`src/rtl/grf_writeback_pkg.sv`:
```
// ----------------------------------------------------------------------------
// mips_defs
// Shared encodings for the MIPS write-back stage.
//   WBSEL_* : result source select carried with each instruction
//   LD_*    : load width / signedness carried with each load
// ----------------------------------------------------------------------------
package mips_defs;

    // Result source for the GRF write data.
    localparam logic [1:0] WBSEL_ALU  = 2'd0;
    localparam logic [1:0] WBSEL_LOAD = 2'd1;
    localparam logic [1:0] WBSEL_LINK = 2'd2;
    // 2'd3 is reserved and falls back to the ALU result.

    // Load types; any other code behaves as a full-word load.
    localparam logic [2:0] LD_LW  = 3'd0;
    localparam logic [2:0] LD_LH  = 3'd1;
    localparam logic [2:0] LD_LHU = 3'd2;
    localparam logic [2:0] LD_LB  = 3'd3;
    localparam logic [2:0] LD_LBU = 3'd4;

    // JAL/JALR link address is the instruction after the delay slot.
    localparam int LINK_OFFSET = 8;

endpackage

```
`src/rtl/grf_writeback_load_ext.sv`:
```
// ----------------------------------------------------------------------------
// load_ext
// Combinational sub-word load alignment and extension (little-endian,
// byte 0 = rdata[7:0]).
//   rdata   in  W   raw data-memory word
//   addr_lo in  2   low address bits of the load
//   ldtype  in  3   LW/LH/LHU/LB/LBU (unknown codes act as LW)
//   data    out W   aligned, sign/zero-extended result
// ----------------------------------------------------------------------------
module load_ext
    import mips_defs::*;
#(
    parameter int W = 32
) (
    input  logic [W-1:0] rdata,
    input  logic [1:0]   addr_lo,
    input  logic [2:0]   ldtype,
    output logic [W-1:0] data
);

    logic [7:0]  byte_lane [4];
    logic [15:0] half_lane [2];

    generate
        for (genvar gi = 0; gi < 4; gi++) begin : g_byte
            assign byte_lane[gi] = rdata[8*gi +: 8];
        end
        for (genvar gi = 0; gi < 2; gi++) begin : g_half
            assign half_lane[gi] = rdata[16*gi +: 16];
        end
    endgenerate

    logic [7:0]  sel_byte;
    logic [15:0] sel_half;

    // Halfword loads select on addr_lo[1] only; an unaligned addr_lo[0]
    // is ignored rather than trapped here.
    assign sel_byte = byte_lane[addr_lo];
    assign sel_half = half_lane[addr_lo[1]];

    always_comb begin
        data = rdata;
        case (ldtype)
            LD_LH:   data = {{(W-16){sel_half[15]}}, sel_half};
            LD_LHU:  data = {{(W-16){1'b0}},         sel_half};
            LD_LB:   data = {{(W-8){sel_byte[7]}},   sel_byte};
            LD_LBU:  data = {{(W-8){1'b0}},          sel_byte};
            default: data = rdata;
        endcase
    end

endmodule

```
`src/rtl/grf_writeback.sv`:
```
// ----------------------------------------------------------------------------
// grf_writeback
// MIPS WB stage: MEM/WB pipeline register, result selection and the GRF
// write port, plus the WB forwarding source and a retired-instruction count.
//   clk, reset                 clock (rising edge), async active-low reset
//   stall / flush              hold WB contents / insert a bubble (flush wins)
//   mem_valid .. mem_ldtype    instruction fields from the MEM stage
//   A3, WD3, WE3, PC           GRF write address/data/enable and trace PC
//   fwd_valid, fwd_rd, fwd_data  forwarding source for the hazard unit
//   instret                    count of retired instructions (wraps)
// ----------------------------------------------------------------------------
module grf_writeback
    import mips_defs::*;
#(
    parameter int PC_W  = 32,
    parameter int CNT_W = 32
) (
    input  logic              clk,
    input  logic              reset,
    input  logic              stall,
    input  logic              flush,
    input  logic              mem_valid,
    input  logic [PC_W-1:0]   mem_pc,
    input  logic              mem_regwrite,
    input  logic [4:0]        mem_rd,
    input  logic [1:0]        mem_wbsel,
    input  logic [PC_W-1:0]   mem_alu,
    input  logic [PC_W-1:0]   mem_rdata,
    input  logic [2:0]        mem_ldtype,
    output logic [4:0]        A3,
    output logic [PC_W-1:0]   WD3,
    output logic              WE3,
    output logic [PC_W-1:0]   PC,
    output logic              fwd_valid,
    output logic [4:0]        fwd_rd,
    output logic [PC_W-1:0]   fwd_data,
    output logic [CNT_W-1:0]  instret
);

    // ------------------------------------------------------------------
    // WB register state
    // ------------------------------------------------------------------
    logic              wb_valid_reg,    wb_valid_next;
    logic [PC_W-1:0]   wb_pc_reg,       wb_pc_next;
    logic              wb_regwrite_reg, wb_regwrite_next;
    logic [4:0]        wb_rd_reg,       wb_rd_next;
    logic [1:0]        wb_wbsel_reg,    wb_wbsel_next;
    logic [PC_W-1:0]   wb_alu_reg,      wb_alu_next;
    logic [PC_W-1:0]   wb_rdata_reg,    wb_rdata_next;
    logic [2:0]        wb_ldtype_reg,   wb_ldtype_next;
    // Set once the held instruction has had its one write/retire cycle, so a
    // stall does not repeat the GRF write or the count.
    logic              written_reg,     written_next;
    logic [CNT_W-1:0]  instret_reg,     instret_next;

    logic              retire;
    logic [PC_W-1:0]   load_data;
    logic [PC_W-1:0]   result;

    always_comb begin
        wb_valid_next    = wb_valid_reg;
        wb_pc_next       = wb_pc_reg;
        wb_regwrite_next = wb_regwrite_reg;
        wb_rd_next       = wb_rd_reg;
        wb_wbsel_next    = wb_wbsel_reg;
        wb_alu_next      = wb_alu_reg;
        wb_rdata_next    = wb_rdata_reg;
        wb_ldtype_next   = wb_ldtype_reg;
        written_next     = written_reg;

        if (flush) begin
            wb_valid_next = 1'b0;
            written_next  = 1'b0;
        end else if (stall) begin
            // A bubble being held never counts as written.
            written_next  = wb_valid_reg;
        end else begin
            wb_valid_next    = mem_valid;
            wb_pc_next       = mem_pc;
            wb_regwrite_next = mem_regwrite;
            wb_rd_next       = mem_rd;
            wb_wbsel_next    = mem_wbsel;
            wb_alu_next      = mem_alu;
            wb_rdata_next    = mem_rdata;
            wb_ldtype_next   = mem_ldtype;
            written_next     = 1'b0;
        end
    end

    always_ff @(posedge clk or negedge reset) begin
        if (!reset) begin
            wb_valid_reg    <= 1'b0;
            wb_pc_reg       <= '0;
            wb_regwrite_reg <= 1'b0;
            wb_rd_reg       <= '0;
            wb_wbsel_reg    <= '0;
            wb_alu_reg      <= '0;
            wb_rdata_reg    <= '0;
            wb_ldtype_reg   <= '0;
            written_reg     <= 1'b0;
        end else begin
            wb_valid_reg    <= wb_valid_next;
            wb_pc_reg       <= wb_pc_next;
            wb_regwrite_reg <= wb_regwrite_next;
            wb_rd_reg       <= wb_rd_next;
            wb_wbsel_reg    <= wb_wbsel_next;
            wb_alu_reg      <= wb_alu_next;
            wb_rdata_reg    <= wb_rdata_next;
            wb_ldtype_reg   <= wb_ldtype_next;
            written_reg     <= written_next;
        end
    end

    // ------------------------------------------------------------------
    // Retired-instruction counter. The count is taken during the single
    // fresh cycle of each instruction, so a later flush cannot undo it.
    // ------------------------------------------------------------------
    assign retire = wb_valid_reg & ~written_reg;

    always_comb begin
        instret_next = instret_reg;
        if (retire) begin
            instret_next = instret_reg + CNT_W'(1);
        end
    end

    always_ff @(posedge clk or negedge reset) begin
        if (!reset) begin
            instret_reg <= '0;
        end else begin
            instret_reg <= instret_next;
        end
    end

    // ------------------------------------------------------------------
    // Result selection
    // ------------------------------------------------------------------
    load_ext #(
        .W (PC_W)
    ) u_load_ext (
        .rdata   (wb_rdata_reg),
        .addr_lo (wb_alu_reg[1:0]),
        .ldtype  (wb_ldtype_reg),
        .data    (load_data)
    );

    always_comb begin
        result = wb_alu_reg;
        case (wb_wbsel_reg)
            WBSEL_LOAD: result = load_data;
            WBSEL_LINK: result = wb_pc_reg + PC_W'(LINK_OFFSET);
            default:    result = wb_alu_reg;
        endcase
    end

    // ------------------------------------------------------------------
    // Outputs
    // ------------------------------------------------------------------
    assign A3        = wb_rd_reg;
    assign WD3       = result;
    assign PC        = wb_pc_reg;
    // rd==0 still pulses the write port; the GRF drops it.
    assign WE3       = wb_valid_reg & wb_regwrite_reg & ~written_reg;
    // Forwarding stays valid for the whole time the producer sits in WB.
    assign fwd_valid = wb_valid_reg & wb_regwrite_reg & (wb_rd_reg != 5'd0);
    assign fwd_rd    = wb_rd_reg;
    assign fwd_data  = result;
    assign instret   = instret_reg;

endmodule

```
`config.mk`:
```
export PLATFORM = asap7
export DESIGN_NAME = grf_writeback
export DESIGN_NICKNAME = d
export VERILOG_FILES = /design/src/rtl/grf_writeback_pkg.sv /design/src/rtl/grf_writeback_load_ext.sv /design/src/rtl/grf_writeback.sv
export SDC_FILE = /design/constraint.sdc
export NUM_CORES = 1
export LEC_CHECK = 0
export CAP_MARGIN = 15
export CORE_UTILIZATION = 59
export CORNER = BC
export CTS_BUF_LIST = BUFx8_ASAP7_75t_R
export DETAILED_ROUTE_END_ITERATION = 12
export DONT_BUFFER_PORTS = 1
export PLACE_DENSITY = 0.87
export SETUP_SLACK_MARGIN = 50.0
export SYNTH_ARGS = -nofsm -noshare
export SYNTH_HDL_FRONTEND = slang
export SYNTH_SLANG_ARGS = --single-unit
```
`constraint.sdc`:
```
# times in ps, capacitances in fF
create_clock -name clk -period 240 [get_ports clk]
set_input_delay 36 -clock clk [delete_from_list [all_inputs] [get_ports clk]]
set_output_delay 36 -clock clk [all_outputs]
set_load 10 [all_outputs]
```
==> results of run 1 <==
[metal layers]
layer | GRT usage (%) | part of all wire, % | up-vias
M1 | - | - | 3635
M2 | 33.71 | 28 | 5606
M3 | 32.66 | 50 | 1284
M4 | 6.126 | 17 | 199
M5 | 4.428 | 4.1 | 0
M6 | 0 | 0 | 0
M7 | 0 | 0 | -
[worst min path at each step]
stage,endpoint,slack (ps)
final,instret[12],-3
after global placement,wb_rdata_reg[22],27
after global routing,wb_rdata_reg[15],-0.2
after detailed placement,wb_rdata_reg[17],27
after CTS,PC[16],0.003
after floorplan,A3[0],19
[synth_stat cells (2+ instances only)]
cell type    count
OR5x1           13
AO22x1           4
XNOR2x2         28
OAI21x1         10
AOI21x1          8
AND4x1           2
OAI22x1          9
BUFx2           82
OR4x1           40
AO32x1          19
AND2x2         106
OR2x2           14
NOR3x1           3
AND3x1          12
OR3x1           32
OA211x2          5
OA21x2           9
MAJx2           13
XNOR2x1          7
AO21x1         133
NOR2x1          47
DFFASRHQNx1    141
AO211x2          3
NAND2x1         23
AO221x1         13
OA33x2           2
INVx1          123
[cells by family after synthesis]
logic type,share of synthesized area [%]
other,0.03581
AOI/OAI and AO/OA,18.58
buffers and inverters,9.418
adders and majority gates,1.397
DFF,43.76
and+or+nand+nor,22.00
xor gates and xnor gates,4.810
[through the flow]
stage	setup slack (ps)	hold WS (ps)	utilization, %
2_1_floorplan	-39.64	19.10	-
3_3_place_gp	-16.49	26.95	70.42
3_5_place_dp	-20.33	26.95	70.42
4_1_cts	-67.30	0.003199	80.58
5_1_grt	-76.14	-0.2215	81.58
6_report	-68.43	-3.082	81.58
[final cells by class]
type	count	area share [%]
repair buffers	302	18.70
multi-input cells	561	35.83
clock inverters	15	1.841
inverters	123	3.594
tie cells	141	3.763
flip-flops and latches	141	32.61
clock buffers	17	1.815
well taps	104	1.850
[timing repair]
item	in CTS	in global routing
endpoints found under the setup margin	95	100
cloned	3	0
hold buffers	120	5
setup buffers	26	12
pin swaps	47	33
hold endpoints to repair	241	7
[power breakdown]
group / switching [mW] / internal, mW / leakage [nW]
clock: 0.415 / 0.369 / 3.81
combinational: 1.09 / 0.738 / 70.7
sequential: 0.0863 / 0.793 / 15.7
==> run_results.csv, run 1 <==
group,metric,value,unit
synth,synth_top_area_share,43.76,%
final_layout,layout-drive-gt1-share,45.23,%
synth,synthDistinctLibCells,34,
critical_path,critical_path_depth,6,
critical_path,critPathBufInv,1,
floorplan,num_io_pins,252,
floorplan,rows,52,
critical_path,r2r_slack,17,ps
final_layout,multi_input_area,58.73,um2
power_and_ir_drop,vdd_drop_max,8.256,mV
floorplan,die_y,16.39,um
sta,max-slew-margin-rel,-63.06,%
critical_path,critPathMaxFanout,4,
sta,setup_ws,-68.43,ps
final_layout,final_area,163.9,um2
route,num_vias,10720,
route,wl_per_cell,2.539,um
route,vias_per_cell,7.638,
critical_path,path_cells,"OR5x1 > OR4x2 > OR4x1 > XNOR2x2 > AO221x2 > BUFx12f",
critical_path,endpoint,"WD3[30]",
critical_path,cp_top_family,"simple AND/OR/NAND/NOR gates",
floorplan,fp.dieArea,268.6,um2
sta,finalMaxSlewViolations,95,
synth,synth_top_area_cell,"DFFASRHQNx1",
outcome,outcome,"finished, violations left",
clock_network,numCtsBuffers,17,
sta,worst_pin_slew,521.8,ps
critical_path,path_class,"reg -> out",
clock_network,worstSkewPairLatency,50,ps
clock_network,path_clk_slew,18,ps
placed_design,dp_hpwl,2.418,mm
critical_path,cp_data_arrival_time,272,ps
synth,seq_area_frac_synth,43.76,%
critical_path,critPathLaunch,"PC[5]",
route,wl_m2,1.006,mm
final_layout,final-instance-count-excl-fill,1404,
flow_run,cap_violations,0,
clock_network,clock_path_buffers,2,
floorplan,fp.dieW,16.39,um
power_and_ir_drop,power-per-cell-area,21300,nW/um2
synth,yosys_warnings,1,
placed_design,place_inst,1206,
route,wl_m4,617,um
sta,tns,-3612,ps
route,drtPass1Iterations,4,
synth,avgSynthCellArea,0.1345,um2
sta,setup_violations,64,
synth,synthTopCellsByArea,"DFFASRHQNx1, AO21x1, AND2x2, BUFx2, INVx1",
critical_path,r2r_end,"instret[26]",
clock_network,cts_sinks,141,
final_layout,insertedDiodeCount,0,
sta,rsz0062_at_grt,"yes",
grt,grt-ovfl-total,0,
power_and_ir_drop,power.leakage,90.25,nW
final_layout,nNetsFinal,1399,
placed_design,finalWeightedCongestion,0.6382,
min_path,hold_path.class,"in -> async",
synth,ys.flop_type,"DFFASRHQNx1",
final_layout,areaGrowthSynthToFinish,34.18,%
clock_network,cts_tree,"built",
placed_design,dpl_cell_area,141.5,um2
synth,ys_seq_elements,141,
sta,timing.hold.ws,-3.082,ps
power_and_ir_drop,total_power,3.491,mW
grt,grt_pass1_vias,9738,
final_layout,num-fill-cells,740,
outcome,violations,"negative hold slack, max-slew violations, negative setup slack",
route,first_iter_violations,318,
route,wl_m3,1.795,mm
route,drc_errors,0,
grt,grt_max_degree,142,
critical_path,cp.required,204,ps
sta,period_minus_slack,308.4,ps
critical_path,startpoint_type,"flop",
synth,syn_inst,908,
final_layout,final_cell_mix,"DFFASRHQNx1, TIEHIx1, AO21x1",
synth,syn_area,122.2,um2
final_layout,seq_area,53.45,um2
sta,max_freq,3242,MHz
critical_path,slowest_delay,48,ps
grt,grtUsageTotal,15.69,%
grt,grt_pass1_wl,5.285,mm
placed_design,port_buffers,0,
clock_network,clockRootBuffer,"BUFx8",
route,routed_wl,3.565,mm
critical_path,r2r-start,"instret[0]",
sta,hold_viol,1,
clock_network,ctsHtreeMaxLevel,4,
floorplan,start_util,60.80,%
synth,synth-async-reset-ratio,100.0,%
critical_path,rr_worst_depth,6,
sta,finClkSkew,3.995,ps
critical_path,endpoint_kind,"output port",
route,ant_nets,0,
sta,post-route-period-util,128.5,%
critical_path,crit_slowest_cell,"DFFASRHQNx1",
floorplan,core_area,200.9,um2
(Power assumes the default switching activity.)
==> inputs of run 2 (changes only) <==
- CORE_MARGIN: default -> 0.75
==> run 2 against run 1 <==
The flow finishes with violations (negative setup slack). Worst setup slack got worse by 0.57 ps. Maximum frequency is 0.18% lower. Sequential share of layout area decreased by 0.72 points. Non-clock buffer count grew 21. Hold slack better by 4.2 ps. Clock skew grew 0.95 ps. Global-route usage grew 1.3 points. Final cell count is 1.6% higher. Count of clock-buffer cells in the layout stayed put. Sequential power is 0.5% lower. Utilization hardly changed. Critical endpoint is now fwd_data[28]. Largest cell class unchanged.
==> run_results.csv, run 2 (same netlist as run 1, synthesis figures left out) <==
group,metric,value,unit
outcome,outcome,"finished, violations left",
outcome,violations,"negative setup slack",
route,wl_m4,637,um
grt,grt-ovfl-total,0,
critical_path,path_class,"reg -> out",
final_layout,final-instance-count-excl-fill,1426,
power_and_ir_drop,power.leakage,94.61,nW
sta,finalMaxSlewViolations,0,
final_layout,nNetsFinal,1419,
power_and_ir_drop,vdd_drop_max,9.920,mV
critical_path,critPathMaxFanout,8,
critical_path,cp_data_arrival_time,273,ps
sta,finClkSkew,4.949,ps
sta,period_minus_slack,309.0,ps
placed_design,dp_hpwl,2.374,mm
critical_path,path_cells,"OR4x1 > BUFx3 > OR3x2 > OR4x1 > AOI21x1 > AO221x2 > BUFx12f",
critical_path,r2r_slack,13,ps
sta,max-slew-margin-rel,47.49,%
placed_design,place_inst,1207,
sta,setup_ws,-69.00,ps
route,ant_nets,0,
sta,setup_violations,64,
grt,grtUsageTotal,16.97,%
critical_path,cpMostUsedCell,"OR4x1",
sta,max_freq,3236,MHz
clock_network,path_clk_slew,15,ps
critical_path,critPathBufInv,2,
grt,grt_pass1_wl,5.320,mm
clock_network,clock_path_buffers,2,
power_and_ir_drop,total_power,3.561,mW
min_path,hold_path.class,"in -> async",
clock_network,cts_tree,"built",
route,num_vias,11000,
critical_path,cp_top_family,"simple AND/OR/NAND/NOR gates",
route,wl_m2,1.021,mm
clock_network,ctsHtreeMaxLevel,4,
critical_path,endpoint_kind,"output port",
sta,post-route-period-util,128.7,%
route,wl_per_cell,2.564,um
grt,grt_max_degree,142,
route,vias_per_cell,7.714,
floorplan,fp.dieW,15.89,um
clock_network,numCtsBuffers,17,
sta,rsz0062_at_grt,"yes",
clock_network,clockRootBuffer,"BUFx8",
route,wl_m3,1.839,mm
final_layout,areaGrowthSynthToFinish,37.22,%
placed_design,dpl_cell_area,141.2,um2
floorplan,die_y,15.89,um
final_layout,final_util,81.54,%
floorplan,fp.dieArea,252.4,um2
floorplan,start_util,59.43,%
clock_network,worstSkewPairLatency,52,ps
floorplan,rows,53,
clock_network,cts_sinks,141,
critical_path,crit_slowest_cell,"DFFASRHQNx1",
route,drtPass1Iterations,4,
critical_path,r2r_end,"instret[26]",
power_and_ir_drop,power-per-cell-area,21240,nW/um2
placed_design,port_buffers,0,
route,routed_wl,3.656,mm
critical_path,rr_worst_depth,6,
sta,worst_pin_slew,168.0,ps
route,first_iter_violations,274,
route,drc_errors,0,
floorplan,num_io_pins,252,
final_layout,layout-drive-gt1-share,46.52,%
critical_path,slowest_delay,48,ps
critical_path,critical_path_depth,7,
critical_path,cp.required,204,ps
flow_run,cap_violations,0,
floorplan,core_area,205.5,um2
critical_path,r2r-start,"written_reg",
sta,hold_viol,0,
final_layout,insertedDiodeCount,0,
placed_design,finalWeightedCongestion,0.6258,
final_layout,final_cell_mix,"DFFASRHQNx1, TIEHIx1, BUFx2",
final_layout,final_area,167.6,um2
grt,grt_pass1_vias,9879,
critical_path,startpoint_type,"flop",
## run 2: changes by cell type in the layout (fill, tap and decap cells not counted), sizes merged
| cell | change |
|---|---|
| BUF | +21 |
| INV | -2 |
| OR5 | -1 |
| CKINVDC | +2 |
## run 2: metrics by stage
step / worst slack (ps) / setup TNS [ps] / hold WS [ps]
after detailed placement: -19.33 / -403.4 / 26.96
after CTS: -66.22 / -3533 / 0.4208
final: -69.00 / -3875 / 1.083
after global routing: -73.68 / -4154 / 0.07137
after floorplan: -39.64 / -643.2 / 19.10
after global placement: -16.59 / -326.5 / 27.38
## run 2: metal layers
metal,vias to the layer above,part of all wire (%),GRT usage [%]
M1,3673,-,-
M2,5734,28,35.73
M3,1351,50,36.02
M4,240,17,7.156
M5,2,4.2,4.234
M6,0,0.082,0.02569
M7,-,0,0
## run 2: worst max-delay path by stage
| stage | to | slack (ps) | startpoint |
|---|---|---|---|
| floorplan | fwd_data[31] | -40 | PC[7] |
| global route | fwd_data[28] | -74 | PC[5] |
| finish | fwd_data[28] | -69 | PC[6] |
| CTS | fwd_data[30] | -66 | PC[5] |
| detailed placement | WD3[31] | -19 | PC[5] |
| global placement | WD3[31] | -17 | PC[5] |
## run 2: what timing repair did
item,4_1_cts,5_1_grt
cloned,1,1
pin swaps,57,44
setup buffers,26,26
hold buffers,126,6
setup endpoints to repair,97,106
endpoints found under the hold margin,244,46
## run 2: where the power goes
part	switching (mW)	internal, mW	leakage, nW
registers	0.0864	0.789	15.7
clock network	0.459	0.385	4.19
logic	1.09	0.747	74.7
total	1.64	1.92	94.6
## run 2: layout make-up
| class | count | area (um2) |
|---|---|---|
| clock buffer | 17 | 2.974 |
| clock inverter | 15 | 3.587 |
| fill | 739 | 37.94 |
| inverter | 123 | 6.007 |
| multi-input combinational | 560 | 58.66 |
| sequential | 141 | 53.45 |
| tap | 106 | 3.091 |
| tie | 141 | 6.167 |
| timing repair buffer | 323 | 33.68 |
==> inputs of run 3 (changes only) <==
- CORE_UTILIZATION: 59 -> 40
- PLACE_DENSITY: 0.87 -> 0.66
==> run 3 against run 2 <==
Critical path depth shrank 1. Hold slack gained 0.66 ps. Cell area shrank 1.7%. Critical path type unchanged. Combinational power shrank 3%. Clock power shrank 5.3%. Maximum frequency grew 0.23%. Sequential cell count is the same. Largest cell class unchanged. Sequential share of layout area grew 0.56 points. Count of clock-buffer cells in the layout grew 2. The flow finishes with violations (max-slew violations, negative setup slack). Clock skew shrank 0.87 ps. Worst setup slack gained 0.70 ps. Non-clock buffer count shrank 15.
==> run_results.csv, run 3 (same netlist as run 1, synthesis figures left out) <==
group,metric,value,unit
outcome,outcome,"finished, violations left",
outcome,violations,"max-slew violations, negative setup slack",
critical_path,path_cells,"OR5x1 > OR4x2 > OR5x1 > XNOR2x2 > AO32x2 > BUFx12f",
final_layout,final_area,164.7,um2
clock_network,worstSkewPairLatency,50,ps
clock_network,numCtsBuffers,17,
floorplan,start_util,40.53,%
sta,setup_violations,64,
critical_path,endpoint_kind,"output port",
floorplan,fp.dieW,18.98,um
final_layout,layout-drive-gt1-share,45.36,%
route,wl_m2,1.241,mm
final_layout,final_cell_mix,"DFFASRHQNx1, TIEHIx1, BUFx2",
power_and_ir_drop,p_switching,1.553,mW
route,drtPass1Iterations,4,
clock_network,ctsHtreeMaxLevel,4,
power_and_ir_drop,seqPwrFrac,25.4,%
route,wl_m4,394,um
sta,max-slew-margin-rel,-7.780,%
power_and_ir_drop,vdd_drop_max,5.597,mV
sta,finClkSkew,4.077,ps
route,drc_errors,0,
final_layout,nNetsFinal,1404,
power_and_ir_drop,pwr-share-comb,51.5,%
clock_network,path_clk_slew,14,ps
route,num_vias,10080,
sta,max_freq,3244,MHz
route,routed_wl,3.353,mm
placed_design,post-place-ws,-20.89,ps
power_and_ir_drop,swShare,44.89,%
critical_path,path_class,"reg -> out",
critical_path,startpoint_type,"flop",
clock_network,clock_path_buffers,2,
floorplan,fp.dieArea,360.1,um2
grt,grt_max_degree,142,
route,wl_m3,1.602,mm
sta,hold_viol,0,
sta,rsz0062_at_grt,"yes",
grt,grt_pass1_wl,5.090,mm
route,first_iter_violations,301,
grt,grt_pass1_vias,9448,
critical_path,cpMostUsedCell,"OR5x1",
route,ant_nets,0,
clock_network,clockRootBuffer,"BUFx8",
final_layout,areaGrowthSynthToFinish,34.85,%
placed_design,finalWeightedCongestion,0.5932,
power_and_ir_drop,power.leakage,91.80,nW
sta,timing.hold.ws,1.748,ps
final_layout,insertedDiodeCount,0,
critical_path,critPathMaxFanout,4,
power_and_ir_drop,power.internal,1.906,mW
placed_design,dp_hpwl,2.501,mm
min_path,hold_path.class,"in -> async",
final_layout,seq_area,53.45,um2
flow_run,cap_violations,0,
power_and_ir_drop,clkPwrFrac,23.1,%
final_layout,final_util,54.65,%
sta,post-route-period-util,128.5,%
sta,finalMaxSlewViolations,32,
critical_path,cp_data_arrival_time,272,ps
critical_path,r2r_slack,25,ps
critical_path,cp.required,204,ps
grt,grtUsageTotal,11.29,%
sta,period_minus_slack,308.3,ps
route,wl_per_cell,2.340,um
power_and_ir_drop,power-per-cell-area,21000,nW/um2
floorplan,num_io_pins,252,
floorplan,core_area,301.4,um2
final_layout,multi_input_area,58.60,um2
route,vias_per_cell,7.033,
clock_network,cts_sinks,141,
critical_path,slowest_delay,46,ps
floorplan,die_y,18.98,um
sta,setup_ws,-68.30,ps
floorplan,rows,64,
grt,grt-ovfl-total,0,
final_layout,num-fill-cells,1543,
clock_network,cts_tree,"built",
sta,worst_pin_slew,344.9,ps
placed_design,dpl_cell_area,141.1,um2
placed_design,port_buffers,0,
critical_path,crit_slowest_cell,"DFFASRHQNx1",
-- run 3: cell types whose count changed in the layout (fill, tap and decap cells not counted), sizes merged --
cell     delta
CKINVDC     -5
INV         +3
BUF        -13
-- run 3: final cells by class --
class,count,share of cell area (%)
clock inverters,13,1.283
inverters,123,3.549
tie cells,141,3.744
clock buffers,19,2.018
flip-flops and latches,141,32.45
repair buffers,308,19.12
multi-input cells,560,35.57
well taps,128,2.266
-- run 3: repair_timing --
item	in CTS	in global routing
setup buffers	25	18
hold buffers	129	2
setup endpoints to repair	101	97
hold endpoints to repair	247	4
cloned	3	0
pin swaps	60	14
-- run 3: per-stage QoR --
step | power (mW) | setup TNS (ps) | std cells
6_report | 3.460 | -3833 | 1433
4_1_cts | 3.424 | -3726 | 1413
3_5_place_dp | 2.421 | -490.1 | 1224
5_1_grt | 3.545 | -4329 | 1433
2_1_floorplan | 2.214 | -643.2 | 1048
3_3_place_gp | 2.417 | -462.7 | 1224
-- run 3: critical path, delay by kind of cell (launching register included) --
family / cells / cell delay [ps]
xor+xnor: 1 / 19
buf+inv: 1 / 19
flops: 1 / 46
simple gates: 3 / 106
compound gates: 1 / 29
-- run 3: power groups by stage --
stage / clock (mW) / combinational, mW / sequential, mW
floorplan: 0 / 1.32 / 0.890
global placement: 0 / 1.53 / 0.890
detailed placement: 0 / 1.53 / 0.891
CTS: 0.805 / 1.74 / 0.877
global route: 0.833 / 1.83 / 0.884
finish: 0.799 / 1.78 / 0.878
-- run 3: path summary, 6_finish.rpt --
check	start	end	cells after the start
setup / recovery	PC[5]	fwd_data[31]	6
hold / removal	reset	instret[0]	2
setup reg to reg	instret[0]	instret[22]	6
hold reg to reg	wb_alu_reg[6]	wb_alu_reg[6]	2
max in group asynchronous	reset	wb_alu_reg[14]	2
min in group clk	flush	written_reg	3
-- run 3: layer usage --
layer / global-route usage, % / share of wire, % / vias up
M7: 0 / 0 / -
M6: 0 / 0 / 0
M5: 3.073 / 3.4 / 2
M4: 3.722 / 12 / 172
M3: 22.04 / 48 / 778
M2: 26.49 / 37 / 5485
M1: - / - / 3642
